This design was run with modified .lib files in place of the original ASAP7 PDK's. Gate delays, capacitances and power were changed (see the excerpt below), so these are not the results of the original ASAP7. The PDK's .lef, .gds and wire RC files are unchanged.

[src/rtl/keypad_pkg.sv]
// Shared types and width helpers for the keypad scanner and its key-code FIFO.
package keypad_pkg;

   typedef enum logic [1:0] {
      ST_SCAN,
      ST_DEBOUNCE,
      ST_HELD,
      ST_RELEASE
   } scan_state_t;

   function automatic int key_width(input int rows, input int cols);
      return $clog2(rows * cols);
   endfunction

   function automatic int count_width(input int depth);
      return $clog2(depth) + 1;
   endfunction

endpackage

[src/rtl/key_fifo.sv]
// Key-code FIFO: the head is visible combinationally, and the last popped code is held while empty.
module key_fifo
   import keypad_pkg::*;
#(
   parameter int WIDTH = 4,
   parameter int DEPTH = 8,
   localparam int CW = count_width(DEPTH)
) (
   input  logic             clk,
   input  logic             rst_n,
   input  logic             wr_en,
   input  logic [WIDTH-1:0] wr_data,
   input  logic             rd_en,
   output logic [WIDTH-1:0] rd_data,
   output logic             empty,
   output logic             full,
   output logic [CW-1:0]    count
);

   localparam int AW = $clog2(DEPTH);

   logic [WIDTH-1:0] mem [DEPTH];
   logic [AW-1:0]    wr_ptr;
   logic [AW-1:0]    rd_ptr;
   logic [CW-1:0]    occ;
   logic [WIDTH-1:0] last_q;
   logic             do_rd;
   logic             do_wr;

   assign empty   = (occ == '0);
   assign full    = (occ == CW'(DEPTH));
   assign do_rd   = rd_en && !empty;
   // A pop on the same edge frees the slot, so a write into a full FIFO still succeeds.
   assign do_wr   = wr_en && (!full || do_rd);
   assign rd_data = empty ? last_q : mem[rd_ptr];
   assign count   = occ;

   always_ff @(posedge clk or negedge rst_n) begin
      if (!rst_n) begin
         for (int i = 0; i < DEPTH; i++) mem[i] <= '0;
         wr_ptr <= '0;
         rd_ptr <= '0;
         occ    <= '0;
         last_q <= '0;
      end else begin
         if (do_wr) begin
            mem[wr_ptr] <= wr_data;
            wr_ptr      <= wr_ptr + 1'b1;
         end
         if (do_rd) begin
            last_q <= mem[rd_ptr];
            rd_ptr <= rd_ptr + 1'b1;
         end
         occ <= occ + CW'(do_wr) - CW'(do_rd);
      end
   end

endmodule

[src/rtl/keypad_scan_fifo.sv]
// Matrix keypad scanner with debounced press/release detection, a key-code FIFO and an interrupt pulse.
module keypad_scan_fifo
   import keypad_pkg::*;
#(
   parameter int ROWS       = 4,
   parameter int COLS       = 3,
   parameter int SCAN_DIV   = 22727,
   parameter int DEBOUNCE   = 3,
   parameter int FIFO_DEPTH = 8,
   parameter int INT_CYCLES = 3,
   localparam int KW = key_width(ROWS, COLS),
   localparam int CW = count_width(FIFO_DEPTH)
) (
   input  logic            clk,
   input  logic            rst_n,
   input  logic [COLS-1:0] col_n,
   output logic [ROWS-1:0] row_n,
   input  logic            rd_en,
   output logic [KW-1:0]   data,
   output logic            empty,
   output logic [CW-1:0]   count,
   output logic            overflow,
   output logic            interrupt
);

   localparam int RW  = $clog2(ROWS);
   localparam int CLW = $clog2(COLS);
   localparam int PW  = $clog2(SCAN_DIV);
   localparam int DW  = $clog2(DEBOUNCE + 1);
   localparam int IW  = $clog2(INT_CYCLES + 1);

   logic [COLS-1:0] col_sync1;
   logic [COLS-1:0] col_sync2;
   logic [PW-1:0]   presc;
   logic            tick;
   scan_state_t     state;
   logic [RW-1:0]   row_idx;
   logic [RW-1:0]   row_next;
   logic [DW-1:0]   cnt;
   logic [CLW-1:0]  key_col;
   logic [KW-1:0]   key_code;
   logic            push_q;
   logic            attempt_q;
   logic [IW-1:0]   irq_left;
   logic            fifo_full;
   logic [COLS-1:0] col_active;
   logic            col_any;
   logic [CLW-1:0]  col_first;
   logic [KW-1:0]   new_code;
   logic            deb_done;

   assign tick = (presc == PW'(SCAN_DIV - 1));

   always_comb begin
      col_active = ~col_sync2;
      col_any    = |col_active;
      col_first  = '0;
      for (int i = COLS - 1; i >= 0; i--) begin
         if (col_active[i]) col_first = CLW'(i);
      end
      new_code = KW'(int'(row_idx) * COLS + int'(col_first));
      deb_done = (int'(cnt) + 1 >= DEBOUNCE);
      row_next = (row_idx == RW'(ROWS - 1)) ? '0 : row_idx + 1'b1;
   end

   always_ff @(posedge clk or negedge rst_n) begin
      if (!rst_n) begin
         col_sync1 <= '1;
         col_sync2 <= '1;
         presc     <= '0;
      end else begin
         col_sync1 <= col_n;
         col_sync2 <= col_sync1;
         presc     <= tick ? '0 : presc + 1'b1;
      end
   end

   // Scanner FSM; an accept registers a push request and the attempt that starts the interrupt.
   always_ff @(posedge clk or negedge rst_n) begin
      if (!rst_n) begin
         state     <= ST_SCAN;
         row_idx   <= '0;
         row_n     <= ~ROWS'(1);
         cnt       <= '0;
         key_col   <= '0;
         key_code  <= '0;
         push_q    <= 1'b0;
         attempt_q <= 1'b0;
         overflow  <= 1'b0;
      end else begin
         push_q    <= 1'b0;
         attempt_q <= 1'b0;
         if (tick) begin
            case (state)
               ST_SCAN: begin
                  if (col_any) begin
                     key_col  <= col_first;
                     key_code <= new_code;
                     cnt      <= DW'(1);
                     if (DEBOUNCE == 1) begin
                        attempt_q <= 1'b1;
                        if (fifo_full) overflow <= 1'b1;
                        else           push_q   <= 1'b1;
                        state <= ST_HELD;
                     end else begin
                        state <= ST_DEBOUNCE;
                     end
                  end else begin
                     row_idx <= row_next;
                     row_n   <= ~(ROWS'(1) << row_next);
                  end
               end
               ST_DEBOUNCE: begin
                  if (col_any && col_first == key_col) begin
                     if (deb_done) begin
                        attempt_q <= 1'b1;
                        if (fifo_full) overflow <= 1'b1;
                        else           push_q   <= 1'b1;
                        state <= ST_HELD;
                     end else begin
                        cnt <= cnt + 1'b1;
                     end
                  end else begin
                     cnt   <= '0;
                     state <= ST_SCAN;
                  end
               end
               ST_HELD: begin
                  if (!col_any) begin
                     cnt   <= DW'(1);
                     state <= (DEBOUNCE == 1) ? ST_SCAN : ST_RELEASE;
                  end
               end
               ST_RELEASE: begin
                  if (col_any) begin
                     state <= ST_HELD;
                  end else if (deb_done) begin
                     cnt   <= '0;
                     state <= ST_SCAN;
                  end else begin
                     cnt <= cnt + 1'b1;
                  end
               end
               default: state <= ST_SCAN;
            endcase
         end
      end
   end

   // A fresh attempt reloads the timer, so overlapping accepts stretch the pulse.
   always_ff @(posedge clk or negedge rst_n) begin
      if (!rst_n) begin
         irq_left  <= '0;
         interrupt <= 1'b0;
      end else if (attempt_q) begin
         irq_left  <= IW'(INT_CYCLES - 1);
         interrupt <= 1'b1;
      end else if (irq_left != '0) begin
         irq_left  <= irq_left - 1'b1;
         interrupt <= 1'b1;
      end else begin
         interrupt <= 1'b0;
      end
   end

   key_fifo #(
      .WIDTH(KW),
      .DEPTH(FIFO_DEPTH)
   ) u_fifo (
      .clk    (clk),
      .rst_n  (rst_n),
      .wr_en  (push_q),
      .wr_data(key_code),
      .rd_en  (rd_en),
      .rd_data(data),
      .empty  (empty),
      .full   (fifo_full),
      .count  (count)
   );

endmodule

[config.mk]
export PLATFORM = asap7
export DESIGN_NAME = keypad_scan_fifo
export DESIGN_NICKNAME = d
export VERILOG_FILES = /design/src/rtl/keypad_pkg.sv /design/src/rtl/key_fifo.sv /design/src/rtl/keypad_scan_fifo.sv
export SDC_FILE = /design/constraint.sdc
export NUM_CORES = 1
export LEC_CHECK = 0
export BC_NLDM_LIB_FILES = /design/modified/asap7sc7p5t_AO_RVT_FF_nldm_211120.lib /design/modified/asap7sc7p5t_INVBUF_RVT_FF_nldm_220122.lib /design/modified/asap7sc7p5t_OA_RVT_FF_nldm_211120.lib /design/modified/asap7sc7p5t_SIMPLE_RVT_FF_nldm_211120.lib /design/modified/asap7sc7p5t_SEQ_RVT_FF_nldm_220123.lib
export BUFFER_PORTS_ARGS = -buffer_cell BUFx2_ASAP7_75t_R
export CELL_PAD_IN_SITES_DETAIL_PLACEMENT = 0
export CELL_PAD_IN_SITES_GLOBAL_PLACEMENT = 1
export CORE_MARGIN = 2
export CORE_UTILIZATION = 40
export CORNER = BC
export DETAILED_ROUTE_END_ITERATION = 10
export GPL_ROUTABILITY_DRIVEN = 0
export PLACE_DENSITY_LB_ADDON = 0.1
export SLEW_MARGIN = 20
export SYNTH_ARGS = -nofsm -noshare
export SYNTH_HDL_FRONTEND = slang
export SYNTH_HIERARCHICAL = 1
export SYNTH_MINIMUM_KEEP_SIZE = 0
export SYNTH_SLANG_ARGS = --single-unit
[constraint.sdc]
# times in ps, capacitances in fF
create_clock -name clk -period 600 [get_ports clk]
set_input_delay 120 -clock clk [delete_from_list [all_inputs] [get_ports clk]]
set_output_delay 120 -clock clk [all_outputs]
set_load 1 [all_outputs]
[asap7_excerpts/config.mk]
# Some lines of asap7/config.mk
# A value set with ?= is a default, which the design's own settings replace.
export DONT_USE_CELLS          = *x1p*_ASAP7* *xp*_ASAP7*
export DONT_USE_CELLS          += SDF* ICG*
export MIN_ROUTING_LAYER       ?= M2
export MIN_CLK_ROUTING_LAYER   ?= M4
export MAX_ROUTING_LAYER       ?= M7
[asap7_excerpts/tech.lef]
# Some lines of asap7/lef/asap7_tech_1x_201209.lef
LAYER M2
  TYPE ROUTING ;
  DIRECTION HORIZONTAL ;
  WIDTH 0.018 ;
  PITCH 0.045 0.036 ;
END M2
LAYER M3
  TYPE ROUTING ;
  DIRECTION VERTICAL ;
  PITCH 0.036 ;
  WIDTH 0.018 ;
END M3
LAYER M4
  TYPE ROUTING ;
  DIRECTION HORIZONTAL ;
  PITCH 0.048 ;
  WIDTH 0.024 ;
END M4
LAYER M5
  TYPE ROUTING ;
  DIRECTION VERTICAL ;
  PITCH 0.048 ;
  WIDTH 0.024 ;
END M5
LAYER M6
  TYPE ROUTING ;
  DIRECTION HORIZONTAL ;
  PITCH 0.064 ;
  WIDTH 0.032 ;
END M6
LAYER M7
  TYPE ROUTING ;
  DIRECTION VERTICAL ;
  PITCH 0.064 ;
  WIDTH 0.032 ;
  TYPE ROUTING ;
  DIRECTION VERTICAL ;
END M7
# Some lines of asap7/lef/asap7sc7p5t_28_R_1x_220121a.lef
SITE asap7sc7p5t
  CLASS CORE ;
  SIZE 0.054 BY 0.270 ;
END asap7sc7p5t
[asap7_excerpts/setRC.tcl]
# Some lines of asap7/setRC.tcl
# kohm/um and fF/um, for estimates until the routed wires are extracted.
set_layer_rc -layer M2 -resistance 4.62311E-02 -capacitance 1.84542E-01
set_layer_rc -layer M3 -resistance 3.63251E-02 -capacitance 1.53955E-01
set_layer_rc -layer M4 -resistance 2.03083E-02 -capacitance 1.89434E-01
set_layer_rc -layer M5 -resistance 1.93005E-02 -capacitance 1.71593E-01
set_layer_rc -layer M6 -resistance 1.18619E-02 -capacitance 1.76146E-01
set_layer_rc -layer M7 -resistance 1.25311E-02 -capacitance 1.47030E-01
set_wire_rc -signal -resistance 3.23151E-02 -capacitance 1.73323E-01
set_wire_rc -clock -resistance 5.13971E-02 -capacitance 1.44549E-01
[asap7_excerpts/modified/cells.lib]
/* modified .lib (not the original values) */
/* Excerpt of the modified library that the flow read. It holds, for a selection of cell families,
   the type with the most total area after synthesis (run 1). Some cells of the worst setup path
   after synthesis (run 1) are included. Some of that path's arcs have their delay table, with only
   the index points near the path's slews and loads. Of an arc's conditions, only those that set its
   delay on the path are kept. The other tables are samples, cut to their first index points. Units
   and nominal conditions, the same in each file, are given once. Everything else is left out. */
/* /design/modified/asap7sc7p5t_AO_RVT_FF_nldm_211120.lib (modified) */
library (asap7sc7p5t_AO_RVT_FF_nldm_211120) {
  delay_model : table_lookup;
  capacitive_load_unit (1,ff);
  leakage_power_unit : "1pW";
  time_unit : "1ps";
  voltage_unit : "1V";
  input_threshold_pct_fall : 50;
  input_threshold_pct_rise : 50;
  nom_voltage : 0.77;
  output_threshold_pct_fall : 50;
  output_threshold_pct_rise : 50;
  slew_lower_threshold_pct_fall : 10;
  slew_lower_threshold_pct_rise : 10;
  slew_upper_threshold_pct_fall : 90;
  slew_upper_threshold_pct_rise : 90;
  lu_table_template (delay_template_7x7_x1) {
    variable_1 : input_net_transition;
    variable_2 : total_output_net_capacitance;
  }
  power_lut_template (power_template_7x7_x1) {
    variable_1 : input_transition_time;
    variable_2 : total_output_net_capacitance;
  }
  cell (AO21x1_ASAP7_75t_R) {
    area : 0.08748;
    leakage_power () {
      value : 50.0292;
    }
    pin (Y) {
      direction : output;
      function : "(A1 * A2) + (B)";
      timing () {
        related_pin : "B";
        timing_sense : positive_unate;
        timing_type : combinational;
        when : "(!A1 * A2)";
        cell_fall (delay_template_7x7_x1) {
          index_1 ("20, 40, 80");
          index_2 ("0.72, 1.44, 2.88");
          values ( \
            "33.6502, 37.732, 44.7694", \
            "39.6168, 43.8546, 51.0367", \
            "48.5274, 52.9681, 60.3892" \
          );
        }
      }
      internal_power () {
        related_pin : "B";
        when : "(!A1 * !A2)";
        rise_power (power_template_7x7_x1) {
          index_1 ("5, 10, 20");
          index_2 ("0.72, 1.44, 2.88");
          values ( \
            "0.113352, 0.118685, 0.12331", \
            "0.10791, 0.112298, 0.117084", \
            "0.104723, 0.1087, 0.113755" \
          );
        }
      }
    }
    pin (A1) {
      direction : input;
      capacitance : 0.446406;
    }
    pin (A2) {
      direction : input;
      capacitance : 0.456605;
    }
    pin (B) {
      direction : input;
      capacitance : 0.456813;
    }
  }
}
/* /design/modified/asap7sc7p5t_INVBUF_RVT_FF_nldm_220122.lib (modified) */
library (asap7sc7p5t_INVBUF_RVT_FF_nldm_211120) {
  lu_table_template (delay_template_7x7_x1) {
    variable_1 : input_net_transition;
    variable_2 : total_output_net_capacitance;
  }
  cell (BUFx2_ASAP7_75t_R) {
    area : 0.0729;
    leakage_power () {
      value : 46.9684;
    }
    pin (Y) {
      direction : output;
      function : "A";
      timing () {
        related_pin : "A";
        timing_sense : positive_unate;
        timing_type : combinational;
        cell_fall (delay_template_7x7_x1) {
          index_1 ("5, 10, 20, 40");
          index_2 ("2.88, 5.76");
          values ( \
            "31.3671, 39.0362", \
            "34.6627, 42.2729", \
            "40.9626, 48.5783", \
            "50.7792, 58.6546" \
          );
        }
      }
    }
    pin (A) {
      direction : input;
      capacitance : 0.559731;
    }
  }
  cell (BUFx6f_ASAP7_75t_R) {
    area : 0.1458;
    pin (Y) {
      direction : output;
      function : "A";
      timing () {
        related_pin : "A";
        timing_sense : positive_unate;
        timing_type : combinational;
        cell_fall (delay_template_7x7_x1) {
          index_1 ("5, 10");
          index_2 ("2.88, 5.76");
          values ( \
            "23.4408, 26.7189", \
            "26.8639, 30.118" \
          );
        }
      }
    }
    pin (A) {
      direction : input;
      capacitance : 1.29317;
    }
  }
  cell (INVx1_ASAP7_75t_R) {
    area : 0.04374;
    leakage_power () {
      value : 17.2866;
    }
    pin (Y) {
      direction : output;
      function : "!A";
      timing () {
        related_pin : "A";
        timing_sense : negative_unate;
        timing_type : combinational;
        cell_rise (delay_template_7x7_x1) {
          index_1 ("5, 10, 20");
          index_2 ("0.72, 1.44, 2.88");
          values ( \
            "9.06059, 12.5058, 19.2519", \
            "11.639, 15.4394, 22.1552", \
            "15.288, 20.3361, 28.2908" \
          );
        }
      }
    }
    pin (A) {
      direction : input;
      capacitance : 0.690553;
    }
  }
}
/* /design/modified/asap7sc7p5t_OA_RVT_FF_nldm_211120.lib (modified) */
library (asap7sc7p5t_OA_RVT_FF_nldm_211120) {
  lu_table_template (delay_template_7x7_x1) {
    variable_1 : input_net_transition;
    variable_2 : total_output_net_capacitance;
  }
  cell (OA211x2_ASAP7_75t_R) {
    area : 0.11664;
    pin (Y) {
      direction : output;
      function : "(A1 * B * C) + (A2 * B * C)";
      timing () {
        related_pin : "C";
        timing_sense : positive_unate;
        timing_type : combinational;
        when : "(A1 * A2 * B)";
        cell_fall (delay_template_7x7_x1) {
          index_1 ("5, 10, 20");
          index_2 ("1.44, 2.88");
          values ( \
            "30.6724, 33.9544", \
            "32.3978, 35.6948", \
            "36.105, 39.4075" \
          );
        }
      }
    }
    pin (A1) {
      direction : input;
      capacitance : 0.579048;
    }
    pin (A2) {
      direction : input;
      capacitance : 0.610348;
    }
    pin (B) {
      direction : input;
      capacitance : 0.467608;
    }
    pin (C) {
      direction : input;
      capacitance : 0.478569;
    }
  }
  cell (OA21x2_ASAP7_75t_R) {
    area : 0.10206;
    leakage_power () {
      value : 58.0126;
    }
    pin (Y) {
      direction : output;
      function : "(A1 * B) + (A2 * B)";
    }
    pin (A1) {
      direction : input;
      capacitance : 0.661642;
    }
    pin (A2) {
      direction : input;
      capacitance : 0.693884;
    }
    pin (B) {
      direction : input;
      capacitance : 0.680863;
    }
  }
}
/* /design/modified/asap7sc7p5t_SIMPLE_RVT_FF_nldm_211120.lib (modified) */
library (asap7sc7p5t_SIMPLE_RVT_FF_nldm_250407) {
  lu_table_template (delay_template_7x7) {
    variable_1 : input_net_transition;
    variable_2 : total_output_net_capacitance;
  }
  power_lut_template (power_template_7x7) {
    variable_1 : input_transition_time;
    variable_2 : total_output_net_capacitance;
  }
  cell (AND3x1_ASAP7_75t_R) {
    area : 0.08748;
    cell_leakage_power : 25.7929;
    leakage_power () {
      value : 25.7929;
    }
    pin (Y) {
      direction : output;
      function : "(A * B * C)";
      timing () {
        related_pin : "A";
        timing_sense : positive_unate;
        timing_type : combinational;
        cell_rise (delay_template_7x7) {
          index_1 ("5, 10, 20");
          index_2 ("0.72, 1.44");
          values ( \
            "24.3723, 28.3334", \
            "26.3153, 30.2544", \
            "30.1668, 34.1266" \
          );
        }
      }
    }
    pin (A) {
      direction : input;
      capacitance : 0.627189;
    }
    pin (B) {
      direction : input;
      capacitance : 0.587949;
    }
    pin (C) {
      direction : input;
      capacitance : 0.6196;
    }
  }
  cell (FAx1_ASAP7_75t_R) {
    area : 0.20412;
    cell_leakage_power : 59.6263;
    leakage_power () {
      value : 59.6263;
    }
    pin (CON) {
      direction : output;
      function : "(!A * !B) + (!A * !CI) + (!B * !CI)";
      timing () {
        related_pin : "CI";
        timing_sense : negative_unate;
        timing_type : combinational;
        when : "(A * !B)";
        cell_fall (delay_template_7x7) {
          index_1 ("40, 80, 160");
          index_2 ("0.72, 1.44");
          values ( \
            "38.7062, 47.0808", \
            "48.6514, 59.5264", \
            "60.662, 74.968" \
          );
        }
      }
    }
    pin (SN) {
      direction : output;
      function : "(A * B * !CI) + (A * !B * CI) + (!A * B * CI) + (!A * !B * !CI)";
    }
    pin (A) {
      direction : input;
      capacitance : 2.06371;
    }
    pin (B) {
      direction : input;
      capacitance : 2.2644;
    }
    pin (CI) {
      direction : input;
      capacitance : 1.6678;
    }
  }
  cell (NAND2x1_ASAP7_75t_R) {
    area : 0.08748;
    cell_leakage_power : 54.0369;
    leakage_power () {
      value : 54.0369;
    }
    pin (Y) {
      direction : output;
      function : "(!A) + (!B)";
      timing () {
        related_pin : "B";
        timing_sense : negative_unate;
        timing_type : combinational;
        cell_rise (delay_template_7x7) {
          index_1 ("10, 20");
          index_2 ("0.72, 1.44, 2.88");
          values ( \
            "14.125, 17.9487, 25.1413", \
            "18.1836, 23.2404, 31.2493" \
          );
        }
      }
      internal_power () {
        related_pin : "B";
        rise_power (power_template_7x7) {
          index_1 ("5, 10, 20");
          index_2 ("0.72, 1.44");
          values ( \
            "0.258992, 0.283162", \
            "0.236216, 0.257186", \
            "0.228164, 0.240709" \
          );
        }
      }
    }
    pin (A) {
      direction : input;
      capacitance : 0.830815;
    }
    pin (B) {
      direction : input;
      capacitance : 0.832023;
    }
  }
  cell (NOR2x1_ASAP7_75t_R) {
    area : 0.08748;
    cell_leakage_power : 37.157;
    leakage_power () {
      value : 37.157;
    }
    pin (Y) {
      direction : output;
      function : "(!A * !B)";
      timing () {
        related_pin : "A";
        timing_sense : negative_unate;
        timing_type : combinational;
        cell_rise (delay_template_7x7) {
          index_1 ("5, 10, 20");
          index_2 ("0.72, 1.44");
          values ( \
            "10.7772, 13.7777", \
            "12.713, 15.8093", \
            "15.2069, 18.8986" \
          );
        }
      }
    }
    pin (A) {
      direction : input;
      capacitance : 0.762608;
    }
    pin (B) {
      direction : input;
      capacitance : 0.772933;
    }
  }
  cell (OR4x1_ASAP7_75t_R) {
    area : 0.10206;
    cell_leakage_power : 40.2912;
    leakage_power () {
      value : 40.2912;
    }
    pin (Y) {
      direction : output;
      function : "(A) + (B) + (C) + (D)";
      timing () {
        related_pin : "A";
        timing_sense : positive_unate;
        timing_type : combinational;
        cell_rise (delay_template_7x7) {
          index_1 ("5, 10");
          index_2 ("0.72, 1.44");
          values ( \
            "15.305, 18.4651", \
            "17.4919, 20.6557" \
          );
        }
      }
    }
    pin (A) {
      direction : input;
      capacitance : 0.532113;
    }
    pin (B) {
      direction : input;
      capacitance : 0.497052;
    }
    pin (C) {
      direction : input;
      capacitance : 0.495991;
    }
    pin (D) {
      direction : input;
      capacitance : 0.510659;
    }
  }
  cell (TIEHIx1_ASAP7_75t_R) {
    area : 0.04374;
    cell_leakage_power : 0.441071;
    leakage_power () {
      value : 0.441071;
    }
    pin (H) {
      direction : output;
      function : "1";
    }
  }
  cell (XNOR2x2_ASAP7_75t_R) {
    area : 0.16038;
    pin (Y) {
      direction : output;
      function : "(A * B) + (!A * !B)";
      timing () {
        related_pin : "A";
        timing_sense : non_unate;
        timing_type : combinational;
        cell_rise (delay_template_7x7) {
          index_1 ("20, 40, 80, 160");
          index_2 ("1.44, 2.88");
          values ( \
            "45.6736, 50.0091", \
            "51.2321, 55.5671", \
            "59.2283, 63.5736", \
            "70.8736, 75.2527" \
          );
        }
      }
    }
    pin (A) {
      direction : input;
      capacitance : 1.12553;
    }
    pin (B) {
      direction : input;
      capacitance : 1.05491;
    }
  }
  cell (XOR2x2_ASAP7_75t_R) {
    area : 0.16038;
    cell_leakage_power : 69.3968;
    leakage_power () {
      value : 69.3968;
    }
    pin (Y) {
      direction : output;
      function : "(A * !B) + (!A * B)";
    }
    pin (A) {
      direction : input;
      capacitance : 1.03566;
    }
    pin (B) {
      direction : input;
      capacitance : 1.12501;
    }
  }
}
/* /design/modified/asap7sc7p5t_SEQ_RVT_FF_nldm_220123.lib (modified) */
library (asap7sc7p5t_SEQ_RVT_FF_nldm_220123) {
  lu_table_template (delay_template_7x7) {
    variable_1 : input_net_transition;
    variable_2 : total_output_net_capacitance;
  }
  power_lut_template (passive_power_template_7x1) {
    variable_1 : input_transition_time;
  }
  cell (DFFASRHQNx1_ASAP7_75t_R) {
    area : 0.37908;
    leakage_power () {
      value : 93.4288;
    }
    pin (QN) {
      direction : output;
      function : "IQN";
      timing () {
        related_pin : "CLK";
        timing_sense : non_unate;
        timing_type : rising_edge;
        cell_rise (delay_template_7x7) {
          index_1 ("5, 10, 20");
          index_2 ("0.72, 1.44");
          values ( \
            "55.0464, 60.3089", \
            "57.3039, 62.5815", \
            "61.3385, 66.6167" \
          );
        }
      }
    }
    pin (CLK) {
      direction : input;
      capacitance : 0.452837;
      internal_power () {
        when : "(!D * !RESETN * !SETN * !QN)";
        rise_power (passive_power_template_7x1) {
          index_1 ("5, 10, 20");
          values ( \
            "0.4683, 0.461524, 0.454961" \
          );
        }
      }
    }
    pin (D) {
      direction : input;
      capacitance : 0.561086;
    }
    pin (RESETN) {
      direction : input;
      capacitance : 0.722618;
    }
    pin (SETN) {
      direction : input;
      capacitance : 1.04801;
    }
    ff (IQN,IQNN) {
      clear : "!SETN";
      clocked_on : "CLK";
      next_state : "!D";
      preset : "!RESETN";
    }
  }
}
The following results are with the modified .lib, not the original.
==> Yosys cells after proc, flatten, opt, wreduce, memory -nomap -nowiden <==
Cells that the tools add are included.
{ "word_totals": {"ff_bits": 89, "input_bits": 6, "out_inout_bits": 15, "word_cells": 115} }
{ "op_classes": {"n_addsub": 10, "mul": 1, "order_cmp": 4, "n_eq_ne": 13, "shifts": 1, "muxes": 38, "n_bitwise": 5, "reduce_logical": 17} }
{ "ops": {"columns": ["operator", "n"], "rows": [
  ["2-bit two-way mux", 17],
  ["32-bit bitwise mux", 1],
  ["4-bit two-way mux", 4],
  ["2-bit case mux with 4 select lines", 2],
  ["15-bit by 1-bit adder with 15-bit output, second input constant", 1],
  ["15-bit equality test, second input constant", 1],
  ["15-bit two-way mux", 1],
  ["5-bit AND reduction", 3],
  ["4-bit binary-select mux with 3-bit select", 1],
  ["4-bit demux with 3-bit select", 1],
  ["1-bit two-way mux", 11],
  ["3-bit != test, second input constant", 3],
  ["4-bit >= comparator, second input constant", 2],
  ["3-bit NOT with 4-bit output", 2],
  ["3-bit by 1-bit adder with 3-bit output, second input constant", 2],
  ["2-bit equality test, second input constant", 3],
  ["2-bit != test, second input constant", 3],
  ["3-bit AND reduction", 2],
  ["2-bit by 1-bit adder with 2-bit output, second input constant", 2],
  ["4-bit by 1-bit adder with 4-bit output", 1],
  ["4-bit by 2-bit adder with 4-bit output", 1],
  ["4-bit equality test, second input constant", 1],
  ["1-bit logical AND", 4],
  ["4-bit zero test", 1],
  ["17 further kinds", 19]
]} }

==> Logic depth before layout (Yosys ltp) <==
Gate-level depths: netlist (run 1).
{ "depth": {"word_depth": 9, "ltp_mapped": 8, "ltp_nobuf": 7} }

==> Cells and area by module <==
The synthesis (run 1) kept the hierarchy.
{ "by_module_without_submodules": {"columns": ["mod", "instances", "cells_each", "area_each_um2", "seq_area_each_um2"], "rows": [
  ["key_fifo", 1, 272, 39.337, 17.438],
  ["keypad_scan_fifo", 1, 212, 32.645, 16.300]
]} }

==> Worst setup path before layout (run 1) <==
No wires, ideal clock.
{ "synth_timing": {"path_type": "input-to-reg", "from": "in rd_en", "to": "reg u_fifo.occ[2], in the netlist u_fifo/count[2]", "setup_time_ps": 22.8, "t_arrival_ps": 364.5, "required_time_ps": 577.2, "setup_slack_ps": 212.7, "path_stages": 7, "path_buffers": 2, "path_cell_list": "BUFx6f -> OA211x2 -> BUFx2 -> AO21x1 -> NAND2x1 -> FAx1 -> XNOR2x2"} }
{ "synth_via": {"elab_chain_len": 5} }
{ "synth_rtl": {"columns": ["element", "line", "text"], "rows": [
  ["start: declaration", "keypad_scan_fifo.sv:18", "input logic rd_en,"],
  ["1-bit logical AND (*)", "key_fifo.sv:32", "assign do_rd = rd_en && !empty;"],
  ["1-bit logical OR", "key_fifo.sv:34", "assign do_wr = wr_en && (!full || do_rd);"],
  ["1-bit logical AND", "key_fifo.sv:34", null],
  ["4-bit by 1-bit adder with 4-bit output", "key_fifo.sv:54", "occ <= occ + CW'(do_wr) - CW'(do_rd);"],
  ["4-bit by 1-bit subtractor with 4-bit output (*)", "key_fifo.sv:54", null],
  ["end signal: assignment", "key_fifo.sv:54", null],
  ["end: declaration", "key_fifo.sv:25", "logic [CW-1:0] occ;"]
]} }
Mark *: on every way between the ends. The rest lies on a longest branch, timed or not.
A chain may end at the register's enable or synchronous reset.

==> Final worst setup path (run 1) <==
{ "layout_timing": {"from": "reg u_fifo.rd_ptr[0]", "to": "out data[2]"} }
{ "layout_via": {"elab_chain_len": 5} }
{ "layout_rtl": {"columns": ["element", "line", "text"], "rows": [
  ["start: declaration", "key_fifo.sv:24", "logic [AW-1:0] rd_ptr;"],
  ["start signal: assignment", "key_fifo.sv:52", "rd_ptr <= rd_ptr + 1'b1;"],
  ["3-bit NOT with 4-bit output (not written as such)", "key_fifo.sv:35", "assign rd_data = empty ? last_q : mem[rd_ptr];"],
  ["4-bit binary-select mux with 3-bit select", "key_fifo.sv:35", null],
  ["4-bit two-way mux (not written as such) (2 in series)", "key_fifo.sv:35", null],
  ["4-bit two-way mux", "key_fifo.sv:35", null],
  ["end: declaration", "keypad_scan_fifo.sv:19", "output logic [KW-1:0] data,"]
]} }
No other way between the ends. The select of a mux whose other input is x is not followed.

==> Cells and area after synthesis (run 1), for the excerpt's cell types <==
{ "synth_cells_by_type": {"columns": ["cell", "n", "total_area_um2"], "rows": [
  ["DFFASRHQNx1", 89, 33.738],
  ["NAND2x1", 58, 5.074],
  ["AO21x1", 34, 2.974],
  ["INVx1", 62, 2.712],
  ["AND3x1", 25, 2.187],
  ["OA21x2", 21, 2.143],
  ["NOR2x1", 18, 1.575],
  ["XOR2x2", 9, 1.443],
  ["XNOR2x2", 8, 1.283],
  ["OA211x2", 10, 1.166],
  ["BUFx2", 15, 1.094],
  ["OR4x1", 10, 1.021],
  ["BUFx6f", 2, 0.292],
  ["FAx1", 1, 0.204],
  ["TIEHIx1", 2, 0.087],
  ["types not in the excerpt (30)", 120, 14.988],
  ["total", 484, 71.981]
]} }

==> Slew, load and delay along the worst setup path after synthesis (run 1) <==
No wires, ideal clock.
{ "synth_launch": {"path_type": "input-to-reg", "port_arrival_ps": 120.0} }
{ "synth_arcs": {"columns": ["cell", "pins", "edge_in_out", "in_slew_ps", "fanout", "output_load_fF", "cell_delay_ps"], "rows": [
  ["BUFx6f", "A->Y", "fall->fall", 0.0, 7, 5.58, 23.1],
  ["OA211x2", "C->Y", "fall->fall", 16.3, 1, 0.56, 32.7],
  ["BUFx2", "A->Y", "fall->fall", 10.4, 3, 3.18, 35.7],
  ["AO21x1", "B->Y", "fall->fall", 22.4, 1, 0.83, 35.0],
  ["NAND2x1", "B->Y", "fall->rise", 15.0, 1, 1.67, 21.8],
  ["FAx1", "CI->CON", "rise->fall", 42.3, 1, 1.13, 44.1],
  ["XNOR2x2", "A->Y", "fall->rise", 57.8, 1, 0.56, 52.1]
]} }
{ "synth_capture": {"t_arrival_ps": 364.5, "required_time_ps": 577.2, "setup_slack_ps": 212.7} }

The following results are with the modified .lib, not the original.
==> impl_metrics.csv, run 1 <==
group,metric,value,unit
timing,finalCriticalPeriod,574.1,ps
drt,firstDrtPassIters,3,
timing,finalSetupViolations,0,
grt,grt_first_pass_wirelength,2.067,mm
timing,max-slew-margin-rel,0.2996,
drt,routed-wl-m3,647,um
grt,grt_pass1_vias,4103,
drt,vias,4481,
critical_path,crit_fanout,13,
drt,drt-total-wl,1.269,mm
logic_synthesis,syn_area,71.98,sq um
logic_synthesis,synthCells,484,
timing,fin_crit_sh,0.9569,
placement,place_hpwl,929.6,um
pwr,power.leakage,0.02117,uW
timing,max_freq,1.742,GHz
logic_synthesis,synthTopCellsByArea,"DFFASRHQNx1 (47%), NAND2x1 (7.0%), AO21x1 (4.1%), INVx1 (3.8%), AND3x1 (3.0%)",
critical_path,required,480,ps
final_layout,syn2layout_area_growth,10.55,%
clock_tree,cts_made_buffers,9,
logic_synthesis,synth_cell_types,45,
floorplan,rows,49,
status,outcome,"completed",
placement,io_buffers,20,
grt,grt_start_max_net_pins,48,
timing,maxSlewViolCount,0,
timing,rsz0062_at_grt,"no",
logic_synthesis,async_flop_share,1.000,
clock_tree,cts_resized,0,
critical_path,critPathKind,"reg2out",
final_layout,fin_nets,589,
final_layout,num_antenna_cells,0,
clock_tree,cts_tree,"built",
grt,grtUsageTotal,0.05215,
final_layout,drive_gt1_frac,0.2543,
drt,wl_m4,53,um
timing,worstMarginPinSlew,224.1,ps
drt,wl_m2,534,um
clock_tree,worstSkewPairLatency,104,ps
timing,hold_viol_final,0,
pwr,clockPowerShare,0.234,
floorplan,die_area,303.2,sq um
drt,wl_per_cell,1.855,um
critical_path,crit_path_end_kind,"output pin",
floorplan,coreArea,176.5,sq um
logic_synthesis,synth_top_area_share,0.4687,
pwr,peakVddDrop,1.559,mV
drt,drt_iter0_drc,126,
grt,gr-total-overflow,0,
pwr,power-per-cell-area,7285,nW/um^2
critical_path,cp-start-kind,"flip-flop",
clock_tree,path_clk_slew,39,ps
logic_synthesis,synth-main-ff-cell,"DFFASRHQNx1",
logic_synthesis,yosys.area.top_type,"DFFASRHQNx1",
floorplan,die_y,17.41,um
logic_synthesis,synth-seq-cells,89,
pwr,intPower,408.3,uW
clock_tree,cts_hold_buffers,0,
floorplan,die_w,17.41,um
clock_tree,ctsHtreeMaxLevel,3,
pwr,p_sw_frac,0.2956,
logic_synthesis,ys_warn_count,33,
pwr,p_sw,171.4,uW
drt,drc,0,
timing,fin_worst_skew,6.470,ps
critical_path,cp.arrival,454,ps
clock_tree,cts.sinks,89,
floorplan,start_util,0.4079,
job,cap_violations,0,
pwr,pwr-share-comb,0.317,
min_path,hold_class,"in2reg",
timing,tns,0,ps
clock_tree,cts_setup_buffers,0,
drt,vias_per_cell,6.551,
drt,antenna_left,0,
final_layout,final_util,0.4510,
logic_synthesis,ys_seq_area_frac,0.4687,
pwr,seqPwrFrac,0.449,
floorplan,io-pin-count,21,
clock_tree,root_buffer,"BUFx4",
clock_tree,cts.path.max_buffers,2,
logic_synthesis,syn_area_per_cell,0.1487,sq um
-- worst max-delay path, stage by stage (launching register included) --
cell,delay (ps)
DFFASRHQNx1,114
BUFx3,77
AND2x2,36
OA211x2,31
AO21x1,39
OA31x2,23
BUFx2,29
-- sequential cells by signal, summed over array words and instances, names as in the netlist, 2 cells and up --
register and count:
u_fifo/mem 32, presc 15, key_code 4, row_n 4, u_fifo/count 4, u_fifo/last_q 4, col_sync1 3, col_sync2 3
u_fifo/rd_ptr 3, u_fifo/wr_ptr 3, cnt 2, irq_left 2, key_col 2, row_idx 2, state 2
-- cell families after synthesis --
logic type,Yosys count,share of synthesized area
xor+xnor,18,0.04031
compound gates,107,0.1746
simple gates,178,0.2388
flops,89,0.4687
fa+ha+maj,1,0.002836
other cells,2,0.001215
buf+inv,89,0.07353
-- routing by layer --
metal	vias to the layer above	track usage	share of wire
M5	0	0.01700	0.026
M7	-	0	0
M6	0	0	0
M2	2597	0.1180	0.42
M3	135	0.1064	0.51
M1	1721	-	-
M4	28	0.01187	0.042
-- final timing paths --
kind,from,to,slack [ps],depth (start not counted)
setup / recovery,u_fifo/rd_ptr[0],data[2],26,6
hold / removal,col_n[1],col_sync1[1],12,1
setup reg to reg,u_fifo/count[0],u_fifo/count[2],201,6
hold reg to reg,col_sync1[1],col_sync2[1],49,1
max in group asynchronous,rst_n,u_fifo/mem[29],404,2
min in group asynchronous,rst_n,u_fifo/count[2],40,1
-- cell type report --
| class | instances | area, sq um |
|---|---|---|
| flip-flops and latches | 89 | 33.74 |
| tie cells | 89 | 3.893 |
| multi-input cells | 304 | 32.86 |
| repair buffers | 25 | 1.910 |
| clock inverters | 5 | 0.3645 |
| fillers | 918 | 96.88 |
| clock buffers | 10 | 1.094 |
| inverters | 64 | 2.858 |
| well taps | 98 | 2.858 |
-- power groups by stage --
stage	combinational, uW	clock, uW	sequential (uW)
finish	184	136	260
floorplan	162	0	256
global placement	184	0	267
global route	194	146	262
detailed placement	185	0	267
CTS	186	139	260
-- metrics by stage --
stage          setup slack [ps]  cell area [sq um]  instances  hold slack [ps]  power [uW]
2_1_floorplan             212.7              75.79        571            49.65       417.9
3_3_place_gp              148.5              78.12        669            49.79       451.1
3_5_place_dp              142.3              78.12        669            50.02       452.5
4_1_cts                   21.56              79.58        684            6.526       585.2
5_1_grt                   10.02              79.58        684            2.249       602.0
6_report                  25.86              79.58        684            11.65       579.7
-- cell usage after synthesis (4+ instances only) --
| library cell | instances |
|---|---|
| OR2x2 | 7 |
| AO21x2 | 6 |
| DFFASRHQNx1 | 89 |
| AOI21x1 | 7 |
| XOR2x2 | 9 |
| OA31x2 | 9 |
| AO21x1 | 34 |
| BUFx2 | 15 |
| OR3x1 | 11 |
| OAI21x1 | 8 |
| INVx1 | 62 |
| AND2x2 | 20 |
| XNOR2x2 | 8 |
| NOR2x1 | 18 |
| NAND2x1 | 58 |
| OR4x1 | 10 |
| OA21x2 | 21 |
| AND3x1 | 25 |
| AND4x1 | 8 |
| OA211x2 | 10 |
| AO32x1 | 4 |
| BUFx3 | 6 |
-- cell usage in the layout (no fill, tap or decap), types with 10 or more instances in the layout --
cell         netlist  routed
AND2x2            20      20
AND3x1            25      25
AO21x1            34      34
BUFx2             15      19
DFFASRHQNx1       89      89
INVx1             62      62
NAND2x1           58      58
NOR2x1            18      18
OA211x2           10      10
OA21x2            21      21
OR3x1             11      11
OR4x1             10      10
TIEHIx1            2      89
No activity file was read; power rests on OpenSTA's default activity.
==> inputs of run 2 (changes only) <==
==> constraint.sdc (replaced) <==
# times in ps, capacitances in fF
create_clock -name clk -period 705 [get_ports clk]
set_input_delay 141 -clock clk [delete_from_list [all_inputs] [get_ports clk]]
set_output_delay 141 -clock clk [all_outputs]
set_load 1 [all_outputs]
The following results are with the modified .lib, not the original.
==> impl_metrics.csv, run 2 (synthesis results as in run 1) <==
group,metric,value,unit
job,cap_violations,0,
floorplan,coreArea,176.5,sq um
clock_tree,root_buffer,"BUFx4",
drt,drt_iter0_drc,79,
critical_path,critPathTopFamily,"flip-flops",
final_layout,reg_top3,"u_fifo/mem (32), presc (15)",
drt,drt-total-wl,1.263,mm
critical_path,critPathSlowestCell,"DFFASRHQNx1",
grt,grtUsageTotal,0.05187,
clock_tree,cts_setup_buffers,0,
drt,drc,0,
critical_path,critPathCapture,"data[2]",
grt,gr-total-overflow,0,
grt,grt_first_pass_wirelength,2.053,mm
final_layout,regMostFlops,"u_fifo/mem",
critical_path,crit_path_end_kind,"output pin",
status,outcome,"completed",
drt,vias,4482,
clock_tree,worstSkewPairLatency,106,ps
critical_path,r2r_end,"u_fifo/count[2]",
clock_tree,cts_tree,"built",
floorplan,die_area,303.2,sq um
critical_path,crit_fanout,25,
final_layout,fin_nets,586,
min_path,hold_class,"in2reg",
critical_path,r2r_setup_slack,300,ps
critical_path,cpPeakStageDelay,152,ps
timing,tns,0,ps
critical_path,crit_cells,5,
timing,max_freq,1.536,GHz
pwr,power-per-cell-area,6285,nW/um^2
placement,placed_area,77.92,sq um
drt,wl_m2,526,um
clock_tree,path_clk_slew,40,ps
critical_path,r2r_cells,6,
critical_path,cp.arrival,510,ps
critical_path,cp-startpoint,"u_fifo/rd_ptr[0]",
floorplan,start_util,0.4079,
drt,highest_layer,"M5",
critical_path,critPathBufInv,2,
timing,fin_crit_sh,0.9232,
clock_tree,cts_hold_buffers,0,
floorplan,die_w,17.41,um
timing,max-slew-margin-rel,0.3914,
drt,routed-wl-m3,659,um
final_layout,drive_gt1_frac,0.2517,
clock_tree,ctsHtreeMaxLevel,3,
critical_path,cp-start-kind,"flip-flop",
floorplan,rows,49,
timing,finalSetupViolations,0,
pwr,peakVddDrop,1.722,mV
drt,antenna_left,0,
grt,grt_pass1_vias,4138,
final_layout,postLayoutCellArea,79.50,sq um
grt,grt_start_max_net_pins,39,
timing,maxSlewViolCount,0,
pwr,power.leakage,0.02115,uW
clock_tree,cts.sinks,89,
drt,wl_m4,51,um
critical_path,required,564,ps
timing,rsz0062_at_grt,"no",
final_layout,final_cell_mix,"DFFASRHQNx1 (89), TIEHIx1 (89), INVx1 (62)",
clock_tree,cts_made_buffers,9,
critical_path,worstPathCellList,"INVx1, AND2x2, AO32x1, OA31x2, BUFx2",
final_layout,num_antenna_cells,0,
drt,wl_per_cell,1.852,um
clock_tree,cts.path.max_buffers,2,
final_layout,syn2layout_area_growth,10.45,%
drt,firstDrtPassIters,4,
clock_tree,cts_resized,0,
placement,io_buffers,20,
drt,vias_per_cell,6.572,
timing,fin_worst_skew,7.885,ps
timing,finalCriticalPeriod,650.9,ps
floorplan,io-pin-count,21,
timing,hold_viol_final,0,
placement,place_hpwl,924.9,um
final_layout,largest_reg_flops,32,
floorplan,die_y,17.41,um
critical_path,worstReg2RegStart,"u_fifo/count[0]",
timing,timing.hold.ws,31.68,ps
critical_path,critPathKind,"reg2out",
timing,worstMarginPinSlew,194.8,ps
-- run 2: cell count changes in the layout (fill, tap and decap cells not counted) --
cell / delta
BUFx2: +1
BUFx3: -4
BUFx6f: +1
INVx2: -1
INVx3: -2
INVx4: +3
-- run 2: per-layer routing --
metal / vias up / global-route usage
M1: 1715 / -
M2: 2593 / 0.1148
M3: 146 / 0.1092
M4: 28 / 0.01226
M5: 0 / 0.01488
M6: 0 / 0
M7: - / 0
-- run 2: report_power, final --
part | switching (uW) | internal (uW) | total (uW)
clock network | 64.9 | 56.9 | 122
registers | 26.5 | 200 | 226
logic | 57.1 | 94.6 | 152
total | 149 | 351 | 500
-- run 2: worst min path at each step --
stage | start | to | slack (ps) | cells after the start
2_1_floorplan | col_sync1[0] | col_sync2[0] | 50 | 1
3_3_place_gp | col_sync1[2] | col_sync2[2] | 50 | 1
3_5_place_dp | col_sync1[2] | col_sync2[2] | 51 | 1
4_1_cts | col_n[1] | col_sync1[1] | 27 | 1
5_1_grt | col_n[2] | col_sync1[2] | 23 | 1
6_report | col_n[1] | col_sync1[1] | 32 | 1
-- run 2: worst reg2reg max path, stage delays in order, from the launching register on --
cell and delay (ps):
DFFASRHQNx1 98, NAND3x2 63, OAI21x1 49, AO21x1 58
NAND2x1 24, FAx1 45, XNOR2x2 52
-- run 2: area by class of cell --
cell class	count	area, sq um
clock buffers	11	1.166
inverters	64	2.858
clock inverters	5	0.4228
repair buffers	22	1.706
fillers	943	96.96
flip-flops and latches	89	33.74
multi-input cells	304	32.86
tie cells	89	3.893
well taps	98	2.858
-- run 2: metrics by stage --
stage / power (uW) / std cells / util / setup WS (ps)
5_1_grt: 517.2 / 682 / 0.4505 / 29.53
3_5_place_dp: 384.5 / 666 / 0.4415 / 170.8
3_3_place_gp: 383.9 / 666 / 0.4415 / 174.6
2_1_floorplan: 355.7 / 571 / - / 296.7
6_report: 499.7 / 682 / 0.4505 / 54.11
4_1_cts: 503.4 / 682 / 0.4505 / 47.69
==> inputs of run 3 (changes only) <==
==> constraint.sdc (replaced) <==
# times in ps, capacitances in fF
create_clock -name clk -period 560 [get_ports clk]
set_input_delay 112 -clock clk [delete_from_list [all_inputs] [get_ports clk]]
set_output_delay 112 -clock clk [all_outputs]
set_load 1 [all_outputs]
The following results are with the modified .lib, not the original.
==> impl_metrics.csv, run 3 (synthesis results as in run 1) <==
group,metric,value,unit
grt,grt_pass1_vias,4189,
pwr,peakVddDrop,1.716,mV
drt,drt_iter0_drc,81,
timing,layout_setup_ws,28.45,ps
placement,io_buffers,20,
grt,grt_start_max_net_pins,43,
min_path,hold_class,"in2reg",
clock_tree,ctsHtreeMaxLevel,3,
drt,wl_per_cell,1.862,um
drt,drt-total-wl,1.281,mm
timing,finalSetupViolations,0,
timing,fin_worst_skew,5.766,ps
drt,vias,4492,
clock_tree,cts.sinks,89,
min_path,hold_depth,2,
final_layout,regMostFlops,"u_fifo/mem",
timing,worstMarginPinSlew,197.2,ps
timing,fin_crit_sh,0.9492,
final_layout,drive_gt1_frac,0.2593,
clock_tree,worstSkewPairLatency,103,ps
floorplan,io-pin-count,21,
drt,vias_per_cell,6.529,
critical_path,cp-start-kind,"flip-flop",
clock_tree,cts.path.max_buffers,2,
floorplan,start_util,0.4079,
critical_path,r2r_end,"u_fifo/count[2]",
drt,antenna_left,0,
grt,grt_first_pass_wirelength,2.094,mm
job,cap_violations,0,
placement,place_hpwl,949.5,um
critical_path,r2r_cells,6,
floorplan,die_w,17.41,um
critical_path,crit_path_end_kind,"output pin",
clock_tree,cts_made_buffers,9,
floorplan,die_area,303.2,sq um
drt,drc,0,
floorplan,rows,49,
timing,max-slew-margin-rel,0.3838,
min_path,hold_end,"col_sync1[2]",
pwr,finalPower,653.0,uW
floorplan,coreArea,176.5,sq um
critical_path,crit_fanout,15,
clock_tree,cts_resized,0,
timing,rsz0062_at_grt,"no",
timing,max_freq,1.881,GHz
critical_path,r2r_setup_slack,161,ps
clock_tree,cts_tree,"built",
grt,grtUsageTotal,0.05297,
timing,hold_viol_final,0,
final_layout,syn2layout_area_growth,11.53,%
timing,finalCriticalPeriod,531.6,ps
min_path,min-delay-start,"col_n[2]",
clock_tree,path_clk_slew,39,ps
drt,firstDrtPassIters,3,
pwr,power.leakage,0.02151,uW
placement,pre_cts_slack,120.8,ps
final_layout,fin_nets,593,
clock_tree,root_buffer,"BUFx4",
timing,maxSlewViolCount,0,
critical_path,required,448,ps
critical_path,worstReg2RegStart,"u_fifo/count[0]",
critical_path,critPathKind,"reg2out",
pwr,power-per-cell-area,8134,nW/um^2
final_layout,reg_top3,"u_fifo/mem (32), presc (15)",
grt,gr-total-overflow,0,
status,outcome,"completed",
timing,tns,0,ps
floorplan,die_y,17.41,um
final_layout,largest_reg_flops,32,
critical_path,cp.arrival,420,ps
final_layout,final_cell_mix,"DFFASRHQNx1 (89), TIEHIx1 (89), INVx1 (62)",
final_layout,num_antenna_cells,0,
run 3: cell types whose count changed in the layout (fill, tap and decap cells not counted), sizes merged:
cell and delta:
BUF +8, INV -2
run 3: per-layer routing:
metal	share of wire	global-route usage	routed length (um)
M6	0	0	0
M3	0.52	0.1115	665
M7	0	0	0
M5	0.024	0.01660	31
M4	0.045	0.01264	58
M2	0.41	0.1160	525
run 3: where the power goes:
part	leakage, uW	switching, uW	total, uW	internal [uW]
sequential	0.00470	24.6	276	251
clock	0.000823	78.2	175	97.2
combinational	0.0160	80.9	202	121
run 3: layout make-up:
class,instances,area (sq um)
clock buffer,12,1.633
clock inverter,3,0.2187
fill,943,96.18
inverter,64,2.858
multi-input combinational,304,32.86
sequential,89,33.74
tap,98,2.858
tie,89,3.893
timing repair buffer,29,2.216
run 3: stage by stage:
stage	cells	instance area (sq um)	util	hold slack (ps)
floorplan	571	75.79	-	49.65
global placement	669	78.12	0.4427	49.75
detailed placement	669	78.12	0.4427	50.04
CTS	688	80.28	0.4549	23.62
global route	688	80.28	0.4549	20.39
finish	688	80.28	0.4549	30.46
run 3: worst max-delay path, stage by stage (launching register included):
cell	delay, ps
DFFASRHQNx1	90
BUFx3	67
AND2x2	36
OA211x2	31
AO21x1	39
OA31x2	23
BUFx2	29
run 3: worst max-delay path by stage:
stage | from | endpoint | slack (ps) | depth (start not counted)
3_3_place_gp | u_fifo/rd_ptr[0] | data[2] | 123 | 6
2_1_floorplan | rd_en | u_fifo/count[2] | 181 | 7
5_1_grt | u_fifo/rd_ptr[0] | data[2] | 10 | 6
6_report | u_fifo/rd_ptr[0] | data[2] | 28 | 6
3_5_place_dp | u_fifo/rd_ptr[0] | data[2] | 121 | 6
4_1_cts | u_fifo/rd_ptr[0] | data[2] | 23 | 6
run 3: what timing repair did:
action,CTS,global route
hold endpoints to repair,3,0
setup buffers,1,0
hold buffers,3,0
setup endpoints to repair,1,0
